$ cat src/rtl/alarm_responder.sv
// Vault alarm responder: grace-filtered alarm input, blinking siren, acknowledge/hold handling.
// Optional siren-firing counter is built when ALARM_EVENT_COUNT_EN is defined.
module alarm_responder #(
    parameter int GRACE_CYCLES = 3,
    parameter int BLINK_DIV    = 2
) (
    input  logic       clk_2,
    input  logic       reset,
    input  logic       alarm_in,
    input  logic       ack,
    output logic       siren,
    output logic       latched,
    output logic [1:0] state,
    output logic [3:0] event_count
);

    typedef enum logic [1:0] {
        ST_IDLE    = 2'b00,
        ST_PENDING = 2'b01,
        ST_SIREN   = 2'b10,
        ST_HOLD    = 2'b11
    } state_t;

    localparam logic [3:0] GRACE_MAX = 4'(GRACE_CYCLES);
    localparam logic [3:0] BLINK_MAX = 4'(BLINK_DIV);

    state_t     r_state, w_state_nxt;
    logic [3:0] r_grace, w_grace_nxt;
    logic [3:0] r_blink, w_blink_nxt;
    logic       r_siren, w_siren_nxt;

    // NOTE: state registers use non-blocking assignments so every flop samples pre-edge values.
    always_ff @(posedge clk_2 or posedge reset) begin
        if (reset) begin
            r_state <= ST_IDLE;
            r_grace <= '0;
            r_blink <= '0;
            r_siren <= 1'b0;
        end else begin
            r_state <= w_state_nxt;
            r_grace <= w_grace_nxt;
            r_blink <= w_blink_nxt;
            r_siren <= w_siren_nxt;
        end
    end

    // NOTE: every signal gets a default before the case so no path can infer a latch.
    always_comb begin
        w_state_nxt = r_state;
        w_grace_nxt = r_grace;
        w_blink_nxt = r_blink;
        w_siren_nxt = 1'b0;
        case (r_state)
            ST_IDLE: begin
                if (alarm_in) begin
                    w_state_nxt = ST_PENDING;
                    w_grace_nxt = 4'd1;
                end
            end
            ST_PENDING: begin
                if (!alarm_in) begin
                    w_state_nxt = ST_IDLE;
                    w_grace_nxt = '0;
                end else if (r_grace == GRACE_MAX) begin
                    w_state_nxt = ST_SIREN;
                    w_grace_nxt = '0;
                    w_siren_nxt = 1'b1;
                    w_blink_nxt = 4'd1;
                end else begin
                    w_grace_nxt = r_grace + 4'd1;
                end
            end
            ST_SIREN: begin
                // Acknowledge ends the siren; a still-active alarm parks in HOLD instead of re-arming.
                if (ack) begin
                    w_state_nxt = alarm_in ? ST_HOLD : ST_IDLE;
                    w_blink_nxt = '0;
                end else if (r_blink == BLINK_MAX) begin
                    w_siren_nxt = ~r_siren;
                    w_blink_nxt = 4'd1;
                end else begin
                    w_siren_nxt = r_siren;
                    w_blink_nxt = r_blink + 4'd1;
                end
            end
            ST_HOLD: begin
                if (!alarm_in) begin
                    w_state_nxt = ST_IDLE;
                end
            end
            default: w_state_nxt = ST_IDLE;
        endcase
    end

    assign state   = r_state;
    assign siren   = r_siren;
    assign latched = (r_state == ST_SIREN) || (r_state == ST_HOLD);

`ifdef ALARM_EVENT_COUNT_EN
    logic [3:0] r_event_count;
    logic       w_fire;

    assign w_fire = (r_state == ST_PENDING) && (w_state_nxt == ST_SIREN);

    always_ff @(posedge clk_2 or posedge reset) begin
        if (reset) begin
            r_event_count <= '0;
        end else if (w_fire && (r_event_count != 4'hF)) begin
            r_event_count <= r_event_count + 4'd1;
        end
    end

    assign event_count = r_event_count;
`else
    assign event_count = 4'd0;
`endif

endmodule

$ cat config.mk
export PLATFORM = ihp-sg13g2
export DESIGN_NAME = alarm_responder
export DESIGN_NICKNAME = d
export VERILOG_FILES = /design/src/rtl/alarm_responder.sv
export SDC_FILE = /design/constraint.sdc
export NUM_CORES = 1
export LEC_CHECK = 0
export BUFFER_PORTS_ARGS = -buffer_cell sg13g2_buf_1
export CAP_MARGIN = 25
export CORE_AREA = 18 18 81 84
export CTS_BUF_LIST = sg13g2_buf_16
export DETAILED_ROUTE_END_ITERATION = 10
export DIE_AREA = 0 0 99 102
export GPL_TIMING_DRIVEN = 0
export PLACE_DENSITY_LB_ADDON = 0.08
export SLEW_MARGIN = 40
export SYNTH_ARGS = -nofsm -noshare
export SYNTH_HDL_FRONTEND = slang
export SYNTH_SLANG_ARGS = --single-unit
$ cat constraint.sdc
create_clock -name clk_2 -period 1 [get_ports clk_2]
set_input_delay 0.2 -clock clk_2 [delete_from_list [all_inputs] [get_ports clk_2]]
set_output_delay 0.2 -clock clk_2 [all_outputs]
set_load 0.01 [all_outputs]
==> flow_summary_export.csv, run 1 <==
group,metric,value,unit
status,status,"finished, final reports clean",
floorplan,initial_core_util,0.282,
cts,cts-root-buf,"buf_16",
timing,tns,0,ns
synthesis,synth_top_area_frac,0.476,
timing,slew_headroom,0.906,
cts,clockBufferDepth,2,
worst_setup_path,crit_slowest_cell,"or4_1",
grt,grt_max_degree,9,
finish,post-route-util,0.347,
placement,numPortBuffers,7,
synthesis,yosysSeqAreaShare,0.476,
pwr,comb_power_share,0.114,
worst_setup_path,required,1.00,ns
floorplan,die_h,102,um
grt,first_global_vias,568,
synthesis,ys_types,28,
grt,antenna_found_initial,0,
grt,overflow,0,
worst_setup_path,slowest_delay,0.25,ns
pwr,peakVddDrop,4800,uV
worst_setup_path,crit_path_max_fanout,6,
grt,metal2_usage,0.0832,
finish,nets,99,
timing,finalCritPeriodShare,0.914,
timing,finalSetupViolations,0,
synthesis,synth_cells,75,
hold_path,hold_class,"input pin to register",
floorplan,die_area,10100,um2
placement,place_area,1220,um2
grt,grt_pass1_wl,3.50,mm
synthesis,yosys.area.top_type,"dfrbpq_1",
finish,final_cells,94,
synthesis,netlist_top_cells_area,"dfrbpq_1 48%, o21ai_1 5.6%, nand2_1 5.1%",
pwr,p_leak,167,nW
pwr,powerDensity,1080,nW/um2
detailed_routing,vias,535,
cts,clkSlewWorstSetupHoldPaths,0.02,ns
worst_setup_path,reg2reg_depth,4,
worst_setup_path,crit_arrival,0.91,ns
detailed_routing,routed_wl,1.99,mm
detailed_routing,firstDrtPassIters,5,
flow_run,maxCapViolations,0,
worst_setup_path,rrSetupSlack,0.09,ns
finish,drive_gt1_frac,0.117,
synthesis,avgSynthCellArea,15.1,um2
finish,design_area,1390,um2
detailed_routing,post_drt_wl_per_cell,21.1,um
timing,tightest_slew,0.237,ns
worst_setup_path,crit_chain,"nand2_2 -> or4_1 -> a221oi_1 -> a21oi_1",
detailed_routing,viasPerCell,5.69,
finish,antenna_cells,0,
cts,htree_levels,1,
cts,cts_tree,"done",
grt,use_metal4,0,
pwr,p_clk_frac,0.388,
timing,drv_fanout,0,
cts,cts_buffers,3,
worst_setup_path,endpoint_kind,"register",
detailed_routing,drc,0,
floorplan,placementRows,17,
timing,fin_crit,0.914,ns
pwr,p_int,0.00121,W
timing,skew,0.000917,ns
worst_setup_path,crit_start,"state[0]",
synthesis,ys.flop_type,"dfrbpq_1",
finish,area_growth,22.8,%
detailed_routing,drtIter0Drc,31,
synthesis,synth_area,1130,um2
pwr,swShare,0.196,
placement,dp_hpwl,1.50,mm
worst_setup_path,crit_path_end,"r_blink[2]",
grt,track_usage,0.0331,
pwr,finalPower,0.00150,W
floorplan,die_w,99,um
worst_setup_path,r2r_end,"r_blink[2]",
synthesis,yosys_warnings,1,
synthesis,ys_ff_latch,11,
worst_setup_path,cp-start-kind,"register",
cts,ctsHoldBuffers,0,
detailed_routing,antenna_left,0,
timing,drv_slew,0,
cts,clkLatencyLatePin,0.12,ns
placement,dp.cells,87,
pwr,power.share.sequential,0.497,
pwr,switching_power,0.000295,W
timing,max_clock_freq,1090,MHz
worst_setup_path,worstSetupPathType,"register to register",
floorplan,core,4010,um2
cts,clock-sinks,11,
worst_setup_path,r2r_start,"state[0]",
floorplan,tap_cells,0,
timing,finalHoldViolCount,0,
finish,layout_commonest_cell,"buf_1",
floorplan,pin_count,12,
grt,gr-usage-metal3,0.0520,
placement,place_congestion,0.448,
grt,grt.busiest_layer,"Metal2",
finish,final_cell_mix,"16 x buf_1, 10 x dfrbpq_1, 8 x inv_1",
[how the worst min path moves through the flow]
stage	slack, ns	start	to	depth (start not counted)
finish	0.31	alarm_in	state[0]	2
global route	0.33	alarm_in	state[0]	2
floorplan	0.29	r_blink[3]	r_blink[3]	2
detailed placement	0.31	r_blink[3]	r_blink[3]	2
CTS	0.30	alarm_in	state[0]	2
global placement	0.31	r_blink[3]	r_blink[3]	2
[cells in the mapped netlist (all sizes together) (2+ instances only)]
| master | n |
|---|---|
| nor2 | 4 |
| buf | 6 |
| or3 | 2 |
| nand2b | 2 |
| inv | 7 |
| nand3 | 5 |
| dfrbpq | 11 |
| or2 | 2 |
| o21ai | 7 |
| nand2 | 10 |
| a21oi | 3 |
| or4 | 2 |
| a22oi | 3 |
[cells by family (layout without fill, tap and decap cells)]
logic type | count (synthesis) | in the layout | share of synthesized area
XOR/XNOR | 2 | 2 | 0.0256
buffers and inverters | 13 | 29 | 0.0785
AND/OR/NAND/NOR | 33 | 33 | 0.276
AO/OA/AOI/OAI | 14 | 14 | 0.122
flip-flops | 11 | 11 | 0.476
multiplexers | 1 | 1 | 0.0160
other | 1 | 4 | 0.00641
[per-layer routing]
metal / share of wire / vias to the layer above / routed length [um]
Metal1: - / 297 / -
Metal4: 0.019 / 0 / 37
Metal5: 0 / - / 0
Metal2: 0.56 / 230 / 1110
Metal3: 0.42 / 8 / 838
[per-stage QoR]
stage,setup slack [ns],hold slack (ns)
CTS,0.0255,0.302
global route,-0.00278,0.326
global placement,-0.0236,0.314
finish,0.0861,0.307
floorplan,0.135,0.287
detailed placement,-0.0668,0.305
[state kept, by name, indices dropped and copies added, names as in the netlist]
name / cells
r_blink: 4
state: 2
siren: 1
r_grace: 4
[power by group through the flow]
stage / Clock (W) / Combinational (W) / Sequential, W
2_1_floorplan: 0 / 0.000127 / 0.000739
3_3_place_gp: 0 / 0.000163 / 0.000753
3_5_place_dp: 0 / 0.000168 / 0.000750
4_1_cts: 0.000590 / 0.000171 / 0.000746
5_1_grt: 0.000607 / 0.000202 / 0.000755
6_report: 0.000583 / 0.000172 / 0.000748
[critical path: cells and delay by family (launching register included)]
kind	cells	cell delay (ns)
AND/OR/NAND/NOR	2	0.34
flip-flops	1	0.24
AO/OA/AOI/OAI	2	0.21
[what timing repair did]
| action | in CTS | in global routing |
|---|---|---|
| setup buffers | 0 | 3 |
| endpoints found under the setup margin | 3 | 2 |
| pin swaps | 0 | 4 |
| endpoints found under the hold margin | 0 | 0 |
| gates resized for setup | 2 | 1 |
[layout make-up]
class / count / area, um2
Fill cell: 276 / 2620
Sequential cell: 11 / 541
Multi-Input combinational cell: 50 / 501
Clock buffer: 3 / 136
Timing Repair Buffer: 12 / 88.9
Buffer: 6 / 50.8
Inverter: 7 / 38.1
Tie cell: 4 / 29.0
Clock inverter: 1 / 5.44
Power figures use the tool's default switching activity.
==> run 2: changes to the inputs <==
--- a/config.mk
+++ b/config.mk
@@ -12,7 +12,6 @@
 export DETAILED_ROUTE_END_ITERATION = 10
 export DIE_AREA = 0 0 99 102
 export GPL_TIMING_DRIVEN = 0
-export PLACE_DENSITY_LB_ADDON = 0.08
 export SLEW_MARGIN = 40
 export SYNTH_ARGS = -nofsm -noshare
 export SYNTH_HDL_FRONTEND = slang
==> run 2 against run 1 <==
Effect of this change:
- clock power down 2%
- global-route usage decreased by 0.39 points
- register-to-register slack gained 0.02 ns
- cell count decreased by 2.1%
- clock skew down 0.00059 ns
- clock-buffer cell count stayed put
- sequential power about the same
- via count increased by 0.93%
- fmax is 2.3% higher
- combinational power about the same
==> flow_summary_export.csv, run 2 (synthesis results as in run 1) <==
group,metric,value,unit
status,status,"finished, final reports clean",
grt,grt_pass1_wl,3.20,mm
cts,cts_tree,"done",
grt,grt_max_degree,9,
worst_setup_path,crit_chain,"buf_4 -> buf_2 -> nand2_2 -> mux2_1 -> a22oi_1",
timing,finalCritPeriodShare,0.894,
cts,clkLatencyLatePin,0.12,ns
timing,whs,0.312,ns
worst_setup_path,cp-start-kind,"register",
pwr,peakVddDrop,1590,uV
timing,fin_crit,0.894,ns
timing,finalSetupViolations,0,
worst_setup_path,cp_top_family,"buffers and inverters",
timing,grt_setup_unrepaired,"no",
grt,overflow,0,
worst_setup_path,reg2reg_depth,5,
worst_setup_path,slowest_delay,0.19,ns
finish,nets,97,
worst_setup_path,timing.critical_path.buf_inv,2,
detailed_routing,routed_wl,1.96,mm
cts,clkSlewWorstSetupHoldPaths,0.02,ns
floorplan,core,4010,um2
pwr,switching_power,0.000288,W
worst_setup_path,endpoint_kind,"register",
worst_setup_path,crit_arrival,0.88,ns
detailed_routing,post_drt_wl_per_cell,21.3,um
finish,layout_commonest_cell,"buf_1",
finish,seqCellArea,541,um2
grt,track_usage,0.0292,
finish,design_area,1380,um2
timing,drv_fanout,0,
cts,clock-sinks,11,
floorplan,die_w,99,um
timing,slew_headroom,0.903,
floorplan,die_h,102,um
finish,antenna_cells,0,
floorplan,die_area,10100,um2
cts,cts-root-buf,"buf_16",
cts,cts_buffers,3,
pwr,powerDensity,1090,nW/um2
detailed_routing,vias,540,
placement,dp.cells,87,
timing,tightest_slew,0.244,ns
placement,place_congestion,0.469,
finish,multi_input_area,501,um2
worst_setup_path,r2r_end,"r_blink[0]",
worst_setup_path,worstSetupPathType,"register to register",
timing,max_clock_freq,1120,MHz
timing,skew,0.000326,ns
finish,final_cells,92,
finish,nFillCells,267,
pwr,p_int,0.00121,W
detailed_routing,drtIter0Drc,37,
hold_path,hold-path-cell-count,2,
detailed_routing,viasPerCell,5.87,
floorplan,initial_core_util,0.282,
pwr,p_clk_frac,0.383,
grt,antenna_found_initial,0,
hold_path,hold_class,"input pin to register",
pwr,power.share.sequential,0.501,
pwr,comb_power_share,0.116,
pwr,swShare,0.193,
worst_setup_path,r2r_start,"state[1]",
finish,drive_gt1_frac,0.120,
placement,dp_hpwl,1.47,mm
detailed_routing,drc,0,
worst_setup_path,rrSetupSlack,0.11,ns
worst_setup_path,crit_path_max_fanout,8,
cts,htree_levels,1,
floorplan,tap_cells,0,
floorplan,pin_count,12,
finish,final_cell_mix,"14 x buf_1, 10 x dfrbpq_1, 8 x inv_1",
timing,finalHoldViolCount,0,
worst_setup_path,required,0.99,ns
worst_setup_path,crit_slowest_cell,"dfrbpq_1",
placement,numPortBuffers,7,
cts,clockBufferDepth,2,
hold_path,hold_start,"alarm_in",
finish,area_growth,21.5,%
placement,place_area,1220,um2
detailed_routing,firstDrtPassIters,4,
floorplan,placementRows,17,
flow_run,maxCapViolations,0,
detailed_routing,antenna_left,0,
pwr,p_leak,171,nW
timing,drv_slew,0,
grt,first_global_vias,539,
cts,ctsHoldBuffers,0,
hold_path,whs_endpoint,"state[0]",
==> run 2: cell count changes in the layout (fill, tap and decap cells not counted) <==
cell	before	now
buf_1	16	14
==> run 2: repair_timing <==
item / in CTS / in global routing
gates resized for setup: 1 / 2
setup endpoints to repair: 1 / 4
pin swaps: 1 / 1
setup buffers: 0 / 1
==> run 2: final cells by class <==
type                    instances  share of cell area
plain buffers                   6              0.0369
clock buffers                   3              0.0989
clock inverters                 1             0.00396
inverters                       7              0.0277
multi-input cells              50               0.364
flip-flops and latches         11               0.393
tie cells                       4              0.0211
repair buffers                 10              0.0541
==> run 2: worst max path at each step <==
stage	start	endpoint	slack (ns)	depth (start not counted)
finish	state[1]	r_blink[0]	0.11	5
global route	state[1]	r_blink[0]	0.03	5
CTS	state[1]	r_blink[2]	0.04	5
detailed placement	alarm_in	r_blink[2]	-0.01	5
global placement	alarm_in	r_blink[2]	-0.005	5
floorplan	state[0]	r_blink[2]	0.13	4
==> run 2: stage by stage <==
stage | total power (W) | setup WS (ns) | util | TNS (ns)
2_1_floorplan | 0.000867 | 0.135 | - | 0
3_3_place_gp | 0.000903 | -0.00543 | 0.300 | -0.00543
3_5_place_dp | 0.000917 | -0.0124 | 0.304 | -0.0124
4_1_cts | 0.00150 | 0.0446 | 0.340 | 0
5_1_grt | 0.00155 | 0.0291 | 0.343 | 0
6_report | 0.00150 | 0.106 | 0.343 | 0
==> run 2: per-layer routing <==
metal,up-vias,wire [um],GRT usage
Metal1,289,-,-
Metal5,-,0,0
Metal2,235,1080,0.0757
Metal3,16,834,0.0442
Metal4,0,46,0
==> run 2: power groups by stage <==
stage	registers [W]	logic, W	clock network, W
after floorplan	0.000739	0.000127	0
after global placement	0.000747	0.000156	0
after detailed placement	0.000752	0.000165	0
after CTS	0.000746	0.000168	0.000581
after global routing	0.000757	0.000196	0.000602
final	0.000749	0.000173	0.000573
==> run 3: changes to the inputs <==
--- a/config.mk
+++ b/config.mk
@@ -5,12 +5,12 @@
 export SDC_FILE = /design/constraint.sdc
 export NUM_CORES = 1
 export LEC_CHECK = 0
-export BUFFER_PORTS_ARGS = -buffer_cell sg13g2_buf_1
 export CAP_MARGIN = 25
-export CORE_AREA = 18 18 81 84
+export CORE_AREA = 24 24 87 90
 export CTS_BUF_LIST = sg13g2_buf_16
 export DETAILED_ROUTE_END_ITERATION = 10
-export DIE_AREA = 0 0 99 102
+export DIE_AREA = 0 0 111 114
+export DONT_BUFFER_PORTS = 1
 export GPL_TIMING_DRIVEN = 0
 export SLEW_MARGIN = 40
 export SYNTH_ARGS = -nofsm -noshare
==> run 3 against run 2 <==
Effect of this change:
- via count is 1.5% higher
- clock power is essentially flat
- sequential share of layout area up 0.93 points
- first-iteration DRC count decreased by 41%
- non-clock buffer count decreased by 4
- worst hold slack worse by 0.14 ns
- die area up 25%
- cell count shrank 4.3%
- global-route usage shrank 0.44 points
- utilization up 1.1 points
- largest cell class unchanged
==> flow_summary_export.csv, run 3 (synthesis results as in run 1) <==
group,metric,value,unit
status,status,"finished, final reports clean",
timing,finalHoldViolCount,0,
cts,cts-root-buf,"buf_16",
placement,place_congestion,0.497,
timing,fin_crit,0.907,ns
grt,grt_max_degree,9,
detailed_routing,metal2_length,1.07,mm
floorplan,core,3800,um2
detailed_routing,vias,548,
detailed_routing,post_drt_wl_per_cell,23.3,um
finish,nFillCells,252,
flow_run,maxCapViolations,0,
timing,max_clock_freq,1100,MHz
detailed_routing,drc,0,
cts,clockBufferDepth,2,
worst_setup_path,crit_path_max_fanout,8,
cts,clkSlewWorstSetupHoldPaths,0.02,ns
grt,first_global_vias,549,
grt,track_usage,0.0248,
floorplan,die_area,12700,um2
grt,overflow,0,
detailed_routing,routed_wl,2.05,mm
finish,area_growth,19.1,%
worst_setup_path,required,1.00,ns
floorplan,die_h,114,um
floorplan,pin_count,12,
finish,antenna_cells,0,
grt,grt_pass1_wl,3.44,mm
hold_path,hold_class,"input pin to register",
finish,drive_gt1_frac,0.136,
timing,finalSetupViolations,0,
cts,htree_levels,1,
finish,layout_commonest_cell,"buf_1",
timing,drv_fanout,0,
worst_setup_path,crit_start,"state[1]",
timing,tightest_slew,0.231,ns
detailed_routing,viasPerCell,6.23,
finish,final_cells,88,
detailed_routing,firstDrtPassIters,4,
worst_setup_path,worstSetupPathType,"register to register",
cts,ctsHoldBuffers,0,
cts,clkLatencyLatePin,0.12,ns
placement,dp.cells,80,
finish,multi_input_area,501,um2
floorplan,placementRows,16,
pwr,powerDensity,1110,nW/um2
placement,dp_worst_setup_slack,-0.0760,ns
worst_setup_path,r2r_start,"state[1]",
detailed_routing,antenna_left,0,
detailed_routing,drtIter0Drc,22,
finish,nets,93,
pwr,peakVddDrop,4450,uV
finish,design_area,1350,um2
detailed_routing,wl_metal3,947,um
placement,place_area,1170,um2
worst_setup_path,crit_arrival,0.91,ns
worst_setup_path,cp-start-kind,"register",
timing,whs,0.169,ns
floorplan,tap_cells,0,
detailed_routing,metal4_length,37,um
grt,antenna_found_initial,0,
placement,numPortBuffers,0,
worst_setup_path,endpoint_kind,"register",
timing,grt_setup_unrepaired,"no",
hold_path,hold_start,"alarm_in",
floorplan,die_w,111,um
cts,clock-sinks,11,
timing,worst_slack,0.0934,ns
timing,finalCritPeriodShare,0.907,
timing,skew,0.00100,ns
timing,slew_headroom,0.908,
placement,dp_hpwl,1.56,mm
finish,final_cell_mix,"10 x buf_1, 9 x dfrbpq_1, 8 x inv_1",
floorplan,initial_core_util,0.298,
finish,seqCellArea,543,um2
pwr,p_leak,159,nW
timing,drv_slew,0,
cts,cts_buffers,3,
cts,cts_tree,"done",
-- run 3: cell count changes in the layout (fill, tap and decap cells not counted) --
cell,previous run,this run
buf_1,14,10
dfrbpq_1,10,9
dfrbpq_2,1,2
-- run 3: where the power goes --
group / internal [W] / switching [W] / total (W)
Combinational: 0.0000709 / 0.0000916 / 0.000163
Clock: 0.000439 / 0.000135 / 0.000575
Sequential: 0.000693 / 0.0000609 / 0.000754
Total: 0.00120 / 0.000288 / 0.00149
-- run 3: final cells by class --
type,count,area share
inverters,7,0.0283
clock inverters,1,0.00404
tie cells,4,0.0215
clock buffers,3,0.101
flip-flops and latches,11,0.402
plain buffers,6,0.0377
repair buffers,6,0.0336
multi-input cells,50,0.371
-- run 3: final timing paths --
path | slack, ns | endpoint | cells past startpoint
setup / recovery | 0.09 | r_blink[1] | 5
hold / removal | 0.17 | state[0] | 1
setup reg to reg | 0.09 | r_blink[1] | 5
hold reg to reg | 0.33 | r_blink[2] | 2
max in group asynchronous | 0.40 | r_blink[1] | 2
min in group asynchronous | 0.30 | state[1] | 1
-- run 3: layer usage --
layer / track usage / share of wire / vias up
Metal1: - / - / 283
Metal2: 0.0659 / 0.52 / 254
Metal3: 0.0372 / 0.46 / 11
Metal4: 0 / 0.018 / 0
Metal5: 0 / 0 / -
-- run 3: what timing repair did --
item                       in CTS  in global routing
setup buffers                   0                  4
resized for setup               2                  2
setup endpoints to repair       3                  5
pin swaps                       0                  2
-- run 3: worst max-delay path: stages, from the launching register on --
cell,delay (ns)
dfrbpq_2,0.20
buf_4,0.10
buf_2,0.12
nand2_2,0.11
or4_1,0.21
nand3_1,0.05
-- run 3: stage by stage --
| stage | util | total power, W | setup TNS, ns |
|---|---|---|---|
| 2_1_floorplan | - | 0.000867 | 0 |
| 3_3_place_gp | 0.303 | 0.000899 | 0 |
| 3_5_place_dp | 0.307 | 0.000910 | -0.159 |
| 4_1_cts | 0.346 | 0.00150 | 0 |
| 5_1_grt | 0.354 | 0.00156 | 0 |
| 6_report | 0.354 | 0.00149 | 0 |
